[src/rtl/execute_pkg.sv]
// rtl/execute_pkg.sv - Shared ALU opcode, forwarding-select and FSM state types for the execute stage.
package execute_pkg;

  typedef enum logic [3:0] {
    ALU_AND   = 4'b0000,
    ALU_OR    = 4'b0001,
    ALU_ADD   = 4'b0010,
    ALU_SUB   = 4'b0110,
    ALU_PASSB = 4'b0111,
    ALU_NOR   = 4'b1100,
    ALU_MUL   = 4'b1000
  } alu_op_t;

  // Code 2'b11 is reserved and selects the register-file value like FWD_REG.
  typedef enum logic [1:0] {
    FWD_REG = 2'b00,
    FWD_WB  = 2'b01,
    FWD_MEM = 2'b10
  } fwd_sel_t;

  typedef enum logic {
    ST_RUN = 1'b0,
    ST_MUL = 1'b1
  } exe_state_t;

endpackage

[src/rtl/mul_iter.sv]
// rtl/mul_iter.sv - Iterative shift-add multiplier, one partial product per cycle, low N bits kept.
module mul_iter #(
  parameter int N = 64
) (
  input  logic         clk,
  input  logic         reset,
  input  logic         start_i,
  input  logic [N-1:0] a_i,
  input  logic [N-1:0] b_i,
  output logic         busy_o,
  output logic         done_o,
  output logic [N-1:0] product_o
);

  localparam int CW = $clog2(N + 1);

  logic [N-1:0]  mcand_q, mcand_d;
  logic [N-1:0]  mplier_q, mplier_d;
  logic [N-1:0]  acc_q, acc_d;
  logic [CW-1:0] cnt_q, cnt_d;
  logic          busy_q, busy_d;

  // done is held for exactly one cycle after the N-th step so the owner can capture acc_q.
  assign done_o    = busy_q && (cnt_q == CW'(N));
  assign busy_o    = busy_q;
  assign product_o = acc_q;

  always_comb begin
    mcand_d  = mcand_q;
    mplier_d = mplier_q;
    acc_d    = acc_q;
    cnt_d    = cnt_q;
    busy_d   = busy_q;
    if (start_i) begin
      busy_d   = 1'b1;
      cnt_d    = '0;
      acc_d    = '0;
      mcand_d  = a_i;
      mplier_d = b_i;
    end else if (done_o) begin
      busy_d = 1'b0;
    end else if (busy_q) begin
      if (mplier_q[0]) begin
        acc_d = acc_q + mcand_q;
      end
      mcand_d  = mcand_q << 1;
      mplier_d = mplier_q >> 1;
      cnt_d    = cnt_q + CW'(1);
    end
  end

  always_ff @(posedge clk or posedge reset) begin
    if (reset) begin
      mcand_q  <= '0;
      mplier_q <= '0;
      acc_q    <= '0;
      cnt_q    <= '0;
      busy_q   <= 1'b0;
    end else begin
      mcand_q  <= mcand_d;
      mplier_q <= mplier_d;
      acc_q    <= acc_d;
      cnt_q    <= cnt_d;
      busy_q   <= busy_d;
    end
  end

endmodule

[src/rtl/execute_pipe.sv]
// rtl/execute_pipe.sv - LEGv8 execute stage: forwarding muxes, ALU, branch target, registered EX/MEM outputs.
// Define EXECUTE_MUL_EN to run AluControl 1000 on the iterative mul_iter multiplier.
module execute_pipe
  import execute_pkg::*;
#(
  parameter int N        = 64,
  parameter int BR_SHIFT = 2
) (
  input  logic         clk,
  input  logic         reset,
  input  logic         valid_i,
  output logic         ready_o,
  input  logic         AluSrc,
  input  logic [3:0]   AluControl,
  input  logic [1:0]   fwdA,
  input  logic [1:0]   fwdB,
  input  logic [N-1:0] PC_E,
  input  logic [N-1:0] signImm_E,
  input  logic [N-1:0] readData1_E,
  input  logic [N-1:0] readData2_E,
  input  logic [N-1:0] memResult,
  input  logic [N-1:0] wbResult,
  output logic         valid_o,
  input  logic         ready_i,
  output logic         zero_M,
  output logic [N-1:0] PCBranch_M,
  output logic [N-1:0] aluResult_M,
  output logic [N-1:0] writeData_M
);

  logic [N-1:0] fwd_a, fwd_b, op_b, alu_res, pc_branch;
  logic         accept;

  exe_state_t   state_q, state_d;
  logic         valid_q, valid_d;
  logic         zero_q, zero_d;
  logic [N-1:0] pcb_q, pcb_d;
  logic [N-1:0] res_q, res_d;
  logic [N-1:0] wdata_q, wdata_d;

  always_comb begin
    case (fwdA)
      FWD_WB:  fwd_a = wbResult;
      FWD_MEM: fwd_a = memResult;
      default: fwd_a = readData1_E;
    endcase
    case (fwdB)
      FWD_WB:  fwd_b = wbResult;
      FWD_MEM: fwd_b = memResult;
      default: fwd_b = readData2_E;
    endcase
  end

  assign op_b      = AluSrc ? signImm_E : fwd_b;
  assign pc_branch = PC_E + (signImm_E << BR_SHIFT);

  // MUL is not handled here: it yields 0 in the single-cycle path and the multiplier supplies it otherwise.
  always_comb begin
    alu_res = '0;
    case (AluControl)
      ALU_AND:   alu_res = fwd_a & op_b;
      ALU_OR:    alu_res = fwd_a | op_b;
      ALU_ADD:   alu_res = fwd_a + op_b;
      ALU_SUB:   alu_res = fwd_a - op_b;
      ALU_PASSB: alu_res = op_b;
      ALU_NOR:   alu_res = ~(fwd_a | op_b);
      default:   alu_res = '0;
    endcase
  end

  assign ready_o = (state_q == ST_RUN) && (!valid_q || ready_i);
  assign accept  = valid_i && ready_o;

`ifdef EXECUTE_MUL_EN
  logic         mul_start, mul_busy, mul_done;
  logic [N-1:0] mul_prod, pcb_hold_q, wdata_hold_q;

  mul_iter #(
    .N(N)
  ) u_mul (
    .clk      (clk),
    .reset    (reset),
    .start_i  (mul_start),
    .a_i      (fwd_a),
    .b_i      (op_b),
    .busy_o   (mul_busy),
    .done_o   (mul_done),
    .product_o(mul_prod)
  );

  // Side results of a multiply are captured at acceptance so forwarding changes cannot reach them.
  always_ff @(posedge clk or posedge reset) begin
    if (reset) begin
      pcb_hold_q   <= '0;
      wdata_hold_q <= '0;
    end else if (mul_start) begin
      pcb_hold_q   <= pc_branch;
      wdata_hold_q <= fwd_b;
    end
  end
`endif

  always_comb begin
    state_d = state_q;
    valid_d = valid_q;
    zero_d  = zero_q;
    pcb_d   = pcb_q;
    res_d   = res_q;
    wdata_d = wdata_q;
`ifdef EXECUTE_MUL_EN
    mul_start = 1'b0;
`endif
    if (valid_q && ready_i) begin
      valid_d = 1'b0;
    end
    case (state_q)
      ST_RUN: begin
        if (accept) begin
`ifdef EXECUTE_MUL_EN
          if (AluControl == ALU_MUL) begin
            state_d   = ST_MUL;
            mul_start = 1'b1;
          end else begin
`else
          begin
`endif
            valid_d = 1'b1;
            res_d   = alu_res;
            zero_d  = (alu_res == '0);
            pcb_d   = pc_branch;
            wdata_d = fwd_b;
          end
        end
      end
      ST_MUL: begin
`ifdef EXECUTE_MUL_EN
        if (mul_done) begin
          state_d = ST_RUN;
          valid_d = 1'b1;
          res_d   = mul_prod;
          zero_d  = (mul_prod == '0);
          pcb_d   = pcb_hold_q;
          wdata_d = wdata_hold_q;
        end else if (!mul_busy) begin
          state_d = ST_RUN;
        end
`else
        state_d = ST_RUN;
`endif
      end
      default: state_d = ST_RUN;
    endcase
  end

  always_ff @(posedge clk or posedge reset) begin
    if (reset) begin
      state_q <= ST_RUN;
      valid_q <= 1'b0;
      zero_q  <= 1'b0;
      pcb_q   <= '0;
      res_q   <= '0;
      wdata_q <= '0;
    end else begin
      state_q <= state_d;
      valid_q <= valid_d;
      zero_q  <= zero_d;
      pcb_q   <= pcb_d;
      res_q   <= res_d;
      wdata_q <= wdata_d;
    end
  end

  assign valid_o     = valid_q;
  assign zero_M      = zero_q;
  assign PCBranch_M  = pcb_q;
  assign aluResult_M = res_q;
  assign writeData_M = wdata_q;

endmodule

[config.mk]
export PLATFORM = ihp-sg13g2
export DESIGN_NAME = execute_pipe
export DESIGN_NICKNAME = d
export VERILOG_FILES = /design/src/rtl/execute_pkg.sv /design/src/rtl/mul_iter.sv /design/src/rtl/execute_pipe.sv
export SDC_FILE = /design/constraint.sdc
export NUM_CORES = 1
export LEC_CHECK = 0
export BUFFER_PORTS_ARGS = -buffer_cell sg13g2_buf_2
export CORE_UTILIZATION = 58
export CTS_CLUSTER_DIAMETER = 100
export CTS_CLUSTER_SIZE = 6
export DETAILED_ROUTE_END_ITERATION = 10
export PLACE_DENSITY_LB_ADDON = 0.08
export SLEW_MARGIN = 10
export SYNTH_ARGS = -nofsm -noshare
export SYNTH_HDL_FRONTEND = slang
export SYNTH_HIERARCHICAL = 1
export SYNTH_SLANG_ARGS = --single-unit
[constraint.sdc]
create_clock -name clk -period 6.25 [get_ports clk]
set_input_delay 0.625 -clock clk [delete_from_list [all_inputs] [get_ports clk]]
set_output_delay 0.625 -clock clk [all_outputs]
set_load 0.05 [all_outputs]
# Word level (Yosys, flattened, before mapping)
# Index checks and enable logic that the tools add are counted.
# word_totals
ff_bits,194
input_bits,397
output_inout_bits,195
word_cells,33
# classes
n_addsub,3
eq_ne,9
n_mux,6
bitwise_logic,3
n_reduce_logical,7
# ops
op,count
64-bit case mux with 6 select lines,1
64-bit case mux with 2 select lines,2
64-bit adder,2
64-bit AND,1
64-bit logical NOT,1
64-bit two-way mux,1
64-bit NOT,1
64-bit bitwise OR,1
64-bit subtractor,1
"4-bit by 3-bit == test with 1-bit output, second input constant",2
"2-bit by 1-bit == test with 1-bit output, second input constant",2
"2-bit == test, second input constant",2
"4-bit by 1-bit == test with 1-bit output, second input constant",1
"4-bit by 2-bit == test with 1-bit output, second input constant",1
"4-bit == test, second input constant",1
4-bit logical NOT,1
1-bit logical AND,2
1-bit two-way mux,2
2-bit nonzero test,1
1-bit logical NOT,1
1-bit logical OR,1

# Logic depth before layout (Yosys ltp)
# Gate-level depths: netlist of run 1.
# depth
depth_word,7
depth_mapped,39
mapped_depth_nobuf,27

# Worst setup path after synthesis of run 1
# No wires, ideal clock.
# synth_path
path_kind,in2reg
startpoint,in fwdB[1]
endpoint,reg zero_q (netlist: zero_M)
setup_ns,0.127
arrival_time_ns,4.846
required_time_ns,6.123
path_slack_ns,1.277
path_stages,37
path_buffers,10
path_cell_list,buf_8 buf_16 mux2_2 mux2_1 buf_4 or4_1 buf_4 a22oi_1 and4_1 nand4_1 buf_4 nor4_2 nand4_1 buf_4 nor4_2 buf_8 and4_1 buf_4 and2_1 buf_2 a21oi_1 xor2_1 and2_1 buf_2 a221oi_1 nor2_1 nor3_1 a21oi_2 a21oi_2 o21ai_1 a221oi_1 o21ai_1 xor2_1 a221oi_1 and4_1 o21ai_1 o21ai_1
# synth_between
elab_chain_len,7
elab_cells_between_ends,11
classes_between,add/sub (2); eq/ne (2); mux (3); bitwise (3); reduce/logical (1)
# synth_rtl
element,line_no,rtl
start: declaration,execute_pipe.sv:16,"input logic [1:0] fwdB,"
2-bit == test or 2-bit by 1-bit == test with 1-bit output (tied branches),execute_pipe.sv:47,case (fwdB)
64-bit case mux with 2 select lines (*),execute_pipe.sv:47,
64-bit two-way mux (*),execute_pipe.sv:54,assign op_b = AluSrc ? signImm_E : fwd_b;
branches (longest 2 deep; another with 64-bit subtractor),--,
64-bit case mux with 6 select lines (*),execute_pipe.sv:60,case (AluControl)
64-bit logical NOT (*),execute_pipe.sv:129,zero_d = (alu_res == '0);
end signal: assignment,execute_pipe.sv:166,zero_q <= zero_d;
end: declaration,execute_pipe.sv:36,"logic zero_q, zero_d;"
# Mark *: on every way between the ends.
# A chain may end at the register's enable or synchronous reset.

# Worst setup path after layout of run 1
# Same ends and word-level chain as after synthesis.

==> results of run 1 <==
==> how the worst max path moves through the flow <==
stage / slack [ns] / endpoint / start
2_1_floorplan: 1.28 / zero_M / fwdB[1]
3_3_place_gp: 0.16 / zero_M / fwdB[1]
3_5_place_dp: -0.02 / zero_M / fwdB[1]
4_1_cts: 0.35 / zero_M / fwdB[1]
5_1_grt: -0.0002 / zero_M / fwdB[1]
6_report: 0.31 / zero_M / fwdB[1]
==> report_power, final <==
part	internal [mW]	switching [mW]
Sequential	1.97	0.0961
Clock	1.14	0.482
Combinational	0.749	1.31
==> area by class of cell <==
class	count	area [um2]
fill	4093	26100
clock buffer	49	2220
multi-input combinational	2921	31000
clock inverter	2	10.9
sequential	194	9500
timing repair buffer	907	7720
inverter	103	562
==> worst max-delay path, delay by kind of cell <==
kind | cells | cell delay [ns]
simple gates | 14 | 2.37
xor+xnor | 1 | 0.19
buf+inv | 10 | 1.54
mux | 2 | 0.39
compound gates | 8 | 0.98
==> cells in the final DEF (no fill, tap or decap), types with 26 or more instances in the layout <==
cell type / instances
sg13g2_nand2b_1: 173
sg13g2_a221oi_1: 74
sg13g2_xnor2_1: 191
sg13g2_dfrbpq_1: 194
sg13g2_nor3_1: 58
sg13g2_nand4_1: 37
sg13g2_xor2_1: 81
sg13g2_buf_16: 49
sg13g2_nor4_1: 26
sg13g2_buf_1: 300
sg13g2_o21ai_1: 478
sg13g2_nor2b_1: 30
sg13g2_or2_1: 57
sg13g2_a22oi_1: 69
sg13g2_inv_1: 104
sg13g2_a21oi_1: 300
sg13g2_nand3_1: 77
sg13g2_a21o_1: 82
sg13g2_buf_2: 604
sg13g2_mux2_1: 297
sg13g2_nand2_1: 384
sg13g2_nor2_1: 306
sg13g2_and2_1: 91
==> through the flow <==
stage | hold slack, ns | TNS, ns | setup slack, ns | utilization
after floorplan | 0.408 | 0 | 1.28 | -
after global placement | 0.271 | 0 | 0.156 | 0.632
after detailed placement | 0.275 | -0.0171 | -0.0171 | 0.632
after CTS | 0.281 | 0 | 0.350 | 0.661
after global routing | 0.298 | -0.000238 | -0.000238 | 0.661
final | 0.279 | 0 | 0.309 | 0.661
==> sequential cells by signal (all words and copies together), names as in the netlist <==
signal	flops
PCBranch_M	64
aluResult_M	64
writeData_M	64
valid_o	1
zero_M	1
==> repair_timing <==
action,CTS,global route
setup buffers,0,5
gates resized for setup,0,1
hold buffers,0,0
endpoints found under the setup margin,0,1
==> kinds of logic after synthesis <==
kind of cell,count (synthesis),synth area share
compound gates,1006,0.220
xor+xnor,272,0.0871
buf+inv,549,0.108
flops,194,0.210
mux,309,0.124
simple gates,1334,0.252
==> layer usage <==
metal   global-route usage  up-vias  part of all wire
Metal2               0.376    13000              0.47
Metal3               0.263     1399              0.46
Metal1                   -    13600                 -
Metal4              0.0104       24             0.071
Metal5                   0        -            0.0015
==> impl_metrics.xml, run 1 <==
<?xml version="1.0" encoding="UTF-8"?>
<metrics>
  <group name="clocking">
    <metric name="cts_tree" unit="">done</metric>
    <metric name="cts_buffer_depth" unit="">3</metric>
    <metric name="cts.reportedPaths.clkPinSlew" unit="ns">0.02</metric>
    <metric name="cts_inserted_buffers" unit="">49</metric>
    <metric name="cts.root.buffer_cell" unit="">sg13g2_buf_16</metric>
    <metric name="sink_count_of_the_clock_tree" unit="">194</metric>
    <metric name="max_h_tree_level" unit="">5</metric>
    <metric name="latest_clock_arrival_within_the_worst_skew_pair" unit="ns">0.31</metric>
  </group>
  <group name="logic_synthesis">
    <metric name="syn_area" unit="um2">45400</metric>
    <metric name="synth_top_flop_cell" unit="">sg13g2_dfrbpq_1</metric>
    <metric name="yosys-top-cells-count" unit="">sg13g2_o21ai_1, sg13g2_nand2_1, sg13g2_nor2_1, sg13g2_a21oi_1, sg13g2_buf_1</metric>
    <metric name="synthCells" unit="">3664</metric>
    <metric name="synth_area_leaders" unit="">sg13g2_dfrbpq_1, sg13g2_mux2_1, sg13g2_o21ai_1</metric>
    <metric name="synth_largest_area_cell" unit="">sg13g2_dfrbpq_1</metric>
    <metric name="synth_largest_type_area_fraction" unit="">0.210</metric>
    <metric name="synth_cell_type_count" unit="">43</metric>
    <metric name="synth.net_count" unit="">4061</metric>
    <metric name="yosys_register_bits" unit="">194</metric>
    <metric name="yosysMostFrequentCell" unit="">sg13g2_o21ai_1</metric>
    <metric name="synth_area_per_cell" unit="um2">12.4</metric>
    <metric name="ys_seq_area_frac" unit="">0.210</metric>
    <metric name="yosysWarnings" unit="">3</metric>
  </group>
  <group name="timing">
    <metric name="skew_final" unit="ns">0.00737</metric>
    <metric name="fanout_violations" unit="">1</metric>
    <metric name="maxSlewViolCount" unit="">0</metric>
    <metric name="layout_min_cycle_time" unit="ns">5.94</metric>
    <metric name="max_freq" unit="MHz">168</metric>
    <metric name="report.final.hold_viol_count" unit="">0</metric>
    <metric name="setup_viol" unit="">0</metric>
    <metric name="share_of_the_clock_period_used_by_the_worst_path_after_layout" unit="">0.951</metric>
    <metric name="worst_pin_slew" unit="ns">0.751</metric>
    <metric name="slew-limit-headroom" unit="">0.701</metric>
  </group>
  <group name="layout">
    <metric name="layout-drive-gt1-share" unit="">0.167</metric>
    <metric name="synthToLayoutAreaGrowth" unit="%">12.4</metric>
    <metric name="post-route-cell-area" unit="um2">51000</metric>
    <metric name="design.final.nets" unit="">4573</metric>
    <metric name="num_antenna_cells" unit="">0</metric>
    <metric name="layout.cells.non_filler" unit="">4176</metric>
  </group>
  <group name="worst_hold_path">
    <metric name="worst_hold_path_type" unit="">register to register</metric>
    <metric name="hold_path.startpoint" unit="">PCBranch_M[59]</metric>
    <metric name="whs_endpoint" unit="">PCBranch_M[59]</metric>
    <metric name="hold-path-cell-count" unit="">2</metric>
  </group>
  <group name="placed_design">
    <metric name="place.detailed.instances" unit="">4120</metric>
    <metric name="globalplace.congestion" unit="">0.616</metric>
    <metric name="dpl-instance-area" unit="um2">48700</metric>
    <metric name="detailedPlacementHpwl" unit="mm">106</metric>
    <metric name="placement.io_buffers" unit="">591</metric>
  </group>
  <group name="floorplanning">
    <metric name="chipHeight" unit="um">315</metric>
    <metric name="tapCellCount" unit="">0</metric>
    <metric name="pin_count" unit="">592</metric>
    <metric name="core.rowCount" unit="">73</metric>
    <metric name="floorplan.die_area" unit="um2">99000</metric>
    <metric name="initial_core_utilization" unit="">0.588</metric>
    <metric name="dieWidth" unit="um">315</metric>
    <metric name="core_area" unit="um2">77100</metric>
  </group>
  <group name="grt">
    <metric name="global_route_wire_length_before_repair" unit="mm">187</metric>
    <metric name="via_count_of_the_first_global_routing_pass" unit="">26700</metric>
    <metric name="grt_max_degree" unit="">17</metric>
    <metric name="grt_antenna_before_repair" unit="">0</metric>
    <metric name="groute.usage.overall" unit="">0.160</metric>
    <metric name="grt.overflow.total" unit="">0</metric>
  </group>
  <group name="route">
    <metric name="dr_wl_metal3" unit="mm">58.2</metric>
    <metric name="detailroute.wirelength.metal4" unit="mm">8.96</metric>
    <metric name="totalWireLength" unit="mm">127</metric>
    <metric name="drtIter0Drc" unit="">1931</metric>
    <metric name="drt-pass1-iter-count" unit="">5</metric>
    <metric name="avgRoutedWirePerCell" unit="um">30.3</metric>
    <metric name="count_of_vias_placed_by_the_detailed_router" unit="">28100</metric>
    <metric name="wirelength_metal2" unit="mm">59.2</metric>
    <metric name="ant_nets" unit="">0</metric>
    <metric name="drt-vias-per-instance" unit="">6.72</metric>
    <metric name="drt_drc_violations_left" unit="">0</metric>
  </group>
  <group name="power_and_ir_drop">
    <metric name="vdd_drop_max" unit="mV">4.42</metric>
    <metric name="power_density" unit="nW/um2">113</metric>
    <metric name="report.power.total" unit="mW">5.74</metric>
    <metric name="leakage" unit="nW">1940</metric>
  </group>
  <group name="critical_path">
    <metric name="critical_path_required" unit="ns">6.43</metric>
    <metric name="timing.reg2reg.setup_slack" unit="ns">2.72</metric>
    <metric name="rr_worst_depth" unit="">19</metric>
    <metric name="critical_path_class" unit="">primary input to register</metric>
    <metric name="cpPeakStageDelay" unit="ns">0.29</metric>
    <metric name="critical_path.endpoint_type" unit="">register</metric>
    <metric name="crit_path_top_delay_cell" unit="">sg13g2_nor4_1</metric>
    <metric name="cp.arrival" unit="ns">6.12</metric>
    <metric name="crit-reg2reg-launch" unit="">valid_o</metric>
    <metric name="critical_path_peak_fanout" unit="">8</metric>
    <metric name="startpoint_type" unit="">primary input</metric>
    <metric name="cpMostUsedCell" unit="">sg13g2_o21ai_1</metric>
    <metric name="regToRegEndpoint" unit="">zero_M</metric>
  </group>
  <group name="flow_run">
    <metric name="max-cap-violations" unit="">0</metric>
  </group>
  <group name="run_status">
    <metric name="failed_checks" unit="">fanout limit</metric>
    <metric name="status" unit="">finished, violations left</metric>
  </group>
</metrics>
No activity file was read; power rests on OpenSTA's default activity.
==> inputs of run 2 (changes only) <==
Settings changed: BUFFER_PORTS_ARGS -buffer_cell sg13g2_buf_2 to -buffer_cell sg13g2_buf_1, SLEW_MARGIN 10 to 20.
==> run 2 against run 1 <==
Net effect:
- the run still ends with fanout limit unresolved
- clock power about the same
- combinational power shrank 4%
- sequential cell count did not move
- critical endpoint unchanged
- via count is 1.2% lower
- cell area shrank 2.0%
- die area is the same
==> impl_metrics.xml, run 2 (synthesized netlist as in run 1, its figures left out) <==
<?xml version="1.0" encoding="UTF-8"?>
<metrics>
  <group name="run_status">
    <metric name="failed_checks" unit="">fanout limit</metric>
    <metric name="status" unit="">finished, violations left</metric>
  </group>
  <group name="timing">
    <metric name="report.final.hold_viol_count" unit="">0</metric>
    <metric name="fanout_violations" unit="">1</metric>
    <metric name="sum_neg_setup_slack" unit="ns">0</metric>
    <metric name="post_layout_worst_setup_margin" unit="ns">0.367</metric>
    <metric name="layout_min_cycle_time" unit="ns">5.88</metric>
    <metric name="skew_final" unit="ns">0.00731</metric>
    <metric name="rsz0062_at_grt" unit="">no</metric>
    <metric name="maxSlewViolCount" unit="">0</metric>
    <metric name="share_of_the_clock_period_used_by_the_worst_path_after_layout" unit="">0.941</metric>
    <metric name="worst_pin_slew" unit="ns">0.789</metric>
    <metric name="slew-limit-headroom" unit="">0.685</metric>
    <metric name="setup_viol" unit="">0</metric>
    <metric name="max_freq" unit="MHz">170</metric>
  </group>
  <group name="layout">
    <metric name="most_common_library_cell_in_the_layout_ignoring_fill_and_taps" unit="">sg13g2_buf_1</metric>
    <metric name="design.final.nets" unit="">4581</metric>
    <metric name="filler_cell_count" unit="">4138</metric>
    <metric name="num_antenna_cells" unit="">0</metric>
    <metric name="layout-drive-gt1-share" unit="">0.0275</metric>
    <metric name="layout_common_cells" unit="">sg13g2_buf_1, sg13g2_o21ai_1, sg13g2_nand2_1</metric>
    <metric name="layout.cells.non_filler" unit="">4184</metric>
    <metric name="synthToLayoutAreaGrowth" unit="%">10.2</metric>
  </group>
  <group name="grt">
    <metric name="grt_antenna_before_repair" unit="">0</metric>
    <metric name="grt.overflow.total" unit="">0</metric>
    <metric name="global_route_wire_length_before_repair" unit="mm">185</metric>
    <metric name="groute.usage.overall" unit="">0.157</metric>
    <metric name="via_count_of_the_first_global_routing_pass" unit="">26600</metric>
    <metric name="grt_max_degree" unit="">17</metric>
  </group>
  <group name="clocking">
    <metric name="cts_tree" unit="">done</metric>
    <metric name="cts.root.buffer_cell" unit="">sg13g2_buf_16</metric>
    <metric name="max_h_tree_level" unit="">5</metric>
    <metric name="cts.reportedPaths.clkPinSlew" unit="ns">0.03</metric>
    <metric name="sink_count_of_the_clock_tree" unit="">194</metric>
    <metric name="latest_clock_arrival_within_the_worst_skew_pair" unit="ns">0.31</metric>
    <metric name="cts_inserted_buffers" unit="">49</metric>
    <metric name="cts_buffer_depth" unit="">3</metric>
    <metric name="post_cts.resized_instances" unit="">0</metric>
  </group>
  <group name="floorplanning">
    <metric name="core.rowCount" unit="">73</metric>
    <metric name="initial_core_utilization" unit="">0.588</metric>
    <metric name="dieWidth" unit="um">315</metric>
    <metric name="floorplan.die_area" unit="um2">99000</metric>
    <metric name="chipHeight" unit="um">315</metric>
    <metric name="tapCellCount" unit="">0</metric>
    <metric name="core_area" unit="um2">77100</metric>
    <metric name="pin_count" unit="">592</metric>
  </group>
  <group name="power_and_ir_drop">
    <metric name="report.power.total" unit="mW">5.65</metric>
    <metric name="leakage" unit="nW">1970</metric>
    <metric name="vdd_drop_max" unit="mV">2.52</metric>
    <metric name="power_density" unit="nW/um2">113</metric>
  </group>
  <group name="critical_path">
    <metric name="startpoint_type" unit="">primary input</metric>
    <metric name="crit_start" unit="">fwdB[1]</metric>
    <metric name="crit_path_top_delay_cell" unit="">sg13g2_nor4_1</metric>
    <metric name="cp.arrival" unit="ns">6.06</metric>
    <metric name="critical_path_required" unit="ns">6.43</metric>
    <metric name="critical_path_peak_fanout" unit="">8</metric>
    <metric name="cpMostUsedCell" unit="">sg13g2_buf_2</metric>
    <metric name="cpPeakStageDelay" unit="ns">0.27</metric>
    <metric name="crit-reg2reg-launch" unit="">valid_o</metric>
    <metric name="critical_path_class" unit="">primary input to register</metric>
    <metric name="critical_path.endpoint_type" unit="">register</metric>
  </group>
  <group name="placed_design">
    <metric name="detailedPlacementHpwl" unit="mm">105</metric>
    <metric name="place_ws" unit="ns">-0.00503</metric>
    <metric name="globalplace.congestion" unit="">0.614</metric>
    <metric name="place.detailed.instances" unit="">4119</metric>
    <metric name="placement.io_buffers" unit="">591</metric>
  </group>
  <group name="worst_hold_path">
    <metric name="hold_path.startpoint" unit="">PCBranch_M[59]</metric>
    <metric name="worst_hold_path_type" unit="">register to register</metric>
  </group>
  <group name="route">
    <metric name="totalWireLength" unit="mm">124</metric>
    <metric name="avgRoutedWirePerCell" unit="um">29.6</metric>
    <metric name="ant_nets" unit="">0</metric>
    <metric name="drtIter0Drc" unit="">1998</metric>
    <metric name="drt-vias-per-instance" unit="">6.62</metric>
    <metric name="count_of_vias_placed_by_the_detailed_router" unit="">27700</metric>
    <metric name="detailroute.wirelength.metal4" unit="mm">8.86</metric>
    <metric name="wirelength_metal2" unit="mm">57.2</metric>
    <metric name="dr_wl_metal3" unit="mm">57.7</metric>
    <metric name="drt-pass1-iter-count" unit="">5</metric>
    <metric name="drt_drc_violations_left" unit="">0</metric>
  </group>
  <group name="flow_run">
    <metric name="max-cap-violations" unit="">0</metric>
  </group>
</metrics>
[run 2: per-stage QoR]
step                 util  instance area [um2]  hold slack (ns)
global placement    0.618                47600            0.270
global route        0.648                50000            0.290
CTS                 0.647                49900            0.280
floorplan               -                45400            0.408
finish              0.648                50000            0.275
detailed placement  0.618                47600            0.274
[run 2: worst paths after layout]
| path | endpoint | slack, ns | depth (start not counted) |
|---|---|---|---|
| max | zero_M | 0.37 | 37 |
| min | PCBranch_M[59] | 0.28 | 2 |
| max reg2reg | zero_M | 2.78 | 19 |
| min reg2reg | PCBranch_M[59] | 0.28 | 2 |
| max in group asynchronous | aluResult_M[4] | 4.24 | 8 |
| min in group asynchronous | writeData_M[30] | 0.83 | 3 |
[run 2: per-layer routing]
metal   vias to the layer above  part of all wire  global-route usage
Metal1                    13700                 -                   -
Metal2                    12800              0.46               0.364
Metal3                     1209              0.47               0.264
Metal4                       24             0.072              0.0106
Metal5                        -            0.0012                   0
[run 2: power by group]
part / switching (mW) / internal [mW]
Sequential: 0.0870 / 1.97
Combinational: 1.30 / 0.673
Clock: 0.476 / 1.14
Total: 1.86 / 3.78
[run 2: final cells by class]
cell class / count / area, um2 / area share
Clock inverter: 2 / 10.9 / 0.000218
Timing Repair Buffer: 915 / 6720 / 0.135
Multi-Input combinational cell: 2921 / 31000 / 0.619
Clock buffer: 49 / 2220 / 0.0445
Sequential cell: 194 / 9500 / 0.190
Inverter: 103 / 562 / 0.0113
[run 2: what timing repair did]
| item | CTS | global route |
|---|---|---|
| setup endpoints to repair | 0 | 2 |
| hold buffers | 0 | 0 |
| setup buffers | 0 | 14 |
[run 2: critical path, delay by kind of cell]
family,cells,cell delay [ns]
compound gates,7,0.62
mux,2,0.39
xor+xnor,1,0.23
buf+inv,12,1.94
simple gates,15,2.26
==> inputs of run 3 (changes only) <==
Settings changed: CORE_UTILIZATION 58 to 53.
Clock period 6.25 ns to 5.1 ns, I/O delays scaled along.
==> run 3 against run 2 <==
Net effect:
- the flow still finishes with violations (fanout limit)
- global-route usage is 1.0 points lower
- sequential power is 22% higher
- hold slack better by 0.00095 ns
- routed wire length is 0.40% higher
==> impl_metrics.xml, run 3 (synthesized netlist as in run 1, its figures left out) <==
<?xml version="1.0" encoding="UTF-8"?>
<metrics>
  <group name="run_status">
    <metric name="status" unit="">finished, violations left</metric>
    <metric name="failed_checks" unit="">fanout limit</metric>
  </group>
  <group name="timing">
    <metric name="report.final.hold_viol_count" unit="">0</metric>
    <metric name="setup_viol" unit="">0</metric>
    <metric name="max_freq" unit="MHz">205</metric>
    <metric name="worst_pin_slew" unit="ns">0.718</metric>
    <metric name="share_of_the_clock_period_used_by_the_worst_path_after_layout" unit="">0.957</metric>
    <metric name="layout_min_cycle_time" unit="ns">4.88</metric>
    <metric name="post_layout_worst_setup_margin" unit="ns">0.218</metric>
    <metric name="fanout_violations" unit="">1</metric>
    <metric name="skew_final" unit="ns">0.0216</metric>
    <metric name="maxSlewViolCount" unit="">0</metric>
    <metric name="slew-limit-headroom" unit="">0.714</metric>
  </group>
  <group name="layout">
    <metric name="filler_cell_count" unit="">4811</metric>
    <metric name="layout-drive-gt1-share" unit="">0.0423</metric>
    <metric name="design.final.nets" unit="">5076</metric>
    <metric name="synthToLayoutAreaGrowth" unit="%">19.4</metric>
    <metric name="layout_common_cells" unit="">sg13g2_buf_1, sg13g2_o21ai_1, sg13g2_nand2_1</metric>
    <metric name="num_antenna_cells" unit="">0</metric>
    <metric name="most_common_library_cell_in_the_layout_ignoring_fill_and_taps" unit="">sg13g2_buf_1</metric>
  </group>
  <group name="clocking">
    <metric name="max_h_tree_level" unit="">5</metric>
    <metric name="holdBufCountCts" unit="">0</metric>
    <metric name="cts.reportedPaths.clkPinSlew" unit="ns">0.02</metric>
    <metric name="cts_tree" unit="">done</metric>
    <metric name="sink_count_of_the_clock_tree" unit="">194</metric>
    <metric name="latest_clock_arrival_within_the_worst_skew_pair" unit="ns">0.32</metric>
    <metric name="cts_inserted_buffers" unit="">49</metric>
    <metric name="cts_buffer_depth" unit="">3</metric>
    <metric name="cts.root.buffer_cell" unit="">sg13g2_buf_16</metric>
  </group>
  <group name="floorplanning">
    <metric name="floorplan.die_area" unit="um2">107000</metric>
    <metric name="pin_count" unit="">592</metric>
    <metric name="core.rowCount" unit="">77</metric>
    <metric name="dieWidth" unit="um">328</metric>
    <metric name="initial_core_utilization" unit="">0.534</metric>
    <metric name="tapCellCount" unit="">0</metric>
    <metric name="chipHeight" unit="um">328</metric>
    <metric name="core_area" unit="um2">84900</metric>
  </group>
  <group name="critical_path">
    <metric name="cp.arrival" unit="ns">5.07</metric>
    <metric name="cpMostUsedCell" unit="">sg13g2_o21ai_1</metric>
    <metric name="regToRegEndpoint" unit="">zero_M</metric>
    <metric name="critical_path_required" unit="ns">5.28</metric>
    <metric name="rr_worst_depth" unit="">19</metric>
    <metric name="crit-reg2reg-launch" unit="">valid_o</metric>
    <metric name="crit_path_top_delay_cell" unit="">sg13g2_or4_1</metric>
    <metric name="critical_path.endpoint_type" unit="">register</metric>
    <metric name="critical_path_peak_fanout" unit="">6</metric>
    <metric name="cpPeakStageDelay" unit="ns">0.22</metric>
    <metric name="timing.reg2reg.setup_slack" unit="ns">1.86</metric>
    <metric name="critical_path_class" unit="">primary input to register</metric>
    <metric name="startpoint_type" unit="">primary input</metric>
  </group>
  <group name="route">
    <metric name="drt-pass1-iter-count" unit="">5</metric>
    <metric name="avgRoutedWirePerCell" unit="um">26.6</metric>
    <metric name="drtIter0Drc" unit="">1714</metric>
    <metric name="ant_nets" unit="">0</metric>
    <metric name="count_of_vias_placed_by_the_detailed_router" unit="">28300</metric>
    <metric name="drt-vias-per-instance" unit="">6.04</metric>
    <metric name="totalWireLength" unit="mm">124</metric>
    <metric name="drt_drc_violations_left" unit="">0</metric>
  </group>
  <group name="grt">
    <metric name="via_count_of_the_first_global_routing_pass" unit="">28000</metric>
    <metric name="global_route_wire_length_before_repair" unit="mm">187</metric>
    <metric name="grt_max_degree" unit="">17</metric>
    <metric name="grt_antenna_before_repair" unit="">0</metric>
    <metric name="groute.usage.overall" unit="">0.147</metric>
    <metric name="grt.overflow.total" unit="">0</metric>
  </group>
  <group name="power_and_ir_drop">
    <metric name="report.power.total" unit="mW">7.10</metric>
    <metric name="leakage" unit="nW">2190</metric>
    <metric name="vdd_drop_max" unit="mV">7.13</metric>
    <metric name="power_density" unit="nW/um2">131</metric>
  </group>
  <group name="flow_run">
    <metric name="max-cap-violations" unit="">0</metric>
  </group>
  <group name="worst_hold_path">
    <metric name="worst_hold_path_type" unit="">register to register</metric>
    <metric name="whs_endpoint" unit="">aluResult_M[20]</metric>
    <metric name="hold_path.startpoint" unit="">aluResult_M[20]</metric>
    <metric name="hold-path-cell-count" unit="">2</metric>
  </group>
  <group name="placed_design">
    <metric name="placement.io_buffers" unit="">591</metric>
    <metric name="place_ws" unit="ns">-0.338</metric>
    <metric name="detailedPlacementHpwl" unit="mm">106</metric>
    <metric name="globalplace.congestion" unit="">0.601</metric>
  </group>
</metrics>
[run 3: cell types whose count changed in the layout (fill, tap and decap cells not counted), sizes merged]
| cell | previous run | this run |
|---|---|---|
| buf | 964 | 1459 |
[run 3: stage by stage]
| step | cells | setup TNS [ns] | utilization | area, um2 | hold WS [ns] |
|---|---|---|---|---|---|
| after floorplan | 3664 | 0 | - | 45400 | 0.408 |
| after global placement | 4595 | -0.556 | 0.606 | 51500 | 0.270 |
| after detailed placement | 4595 | -0.919 | 0.606 | 51500 | 0.274 |
| after CTS | 4646 | 0 | 0.633 | 53700 | 0.279 |
| after global routing | 4679 | -0.0207 | 0.637 | 54100 | 0.283 |
| final | 4679 | 0 | 0.637 | 54100 | 0.276 |
[run 3: report_power, final]
group	total [mW]	internal, mW	switching, mW
combinational	2.60	0.962	1.63
clock	1.99	1.39	0.598
sequential	2.51	2.41	0.0960
[run 3: layout make-up]
type,instances,area (um2),share of cell area
Timing Repair Buffer,1410,10800,0.199
Inverter,103,562,0.0104
Clock inverter,2,10.9,0.000201
Clock buffer,49,2220,0.0411
Sequential cell,194,9500,0.176
Multi-Input combinational cell,2921,31000,0.573
[run 3: repair_timing]
item | in CTS | in global routing
setup endpoints to repair | 0 | 8
setup buffers | 0 | 33
hold endpoints to repair | 0 | 0
gates resized for setup | 0 | 28
[run 3: worst max-delay path by stage]
stage / slack (ns) / to / cells past startpoint / startpoint
6_report: 0.22 / zero_M / 36 / fwdB[1]
3_3_place_gp: -0.31 / zero_M / 36 / fwdB[1]
5_1_grt: -0.02 / zero_M / 39 / fwdB[1]
3_5_place_dp: -0.34 / zero_M / 35 / fwdB[1]
4_1_cts: 0.02 / zero_M / 36 / fwdB[1]
2_1_floorplan: 0.24 / zero_M / 37 / fwdB[1]
[run 3: layer usage]
layer,wire length (um),GRT usage
Metal4,6080,0.00400
Metal3,59100,0.254
Metal5,28,0
Metal2,59200,0.336
[run 3: critical path, delay by kind of cell]
kind | cells | cell delay, ns
multiplexers | 2 | 0.29
XOR/XNOR | 2 | 0.27
AND/OR/NAND/NOR | 11 | 1.77
buffers and inverters | 9 | 0.93
AO/OA/AOI/OAI | 12 | 1.28
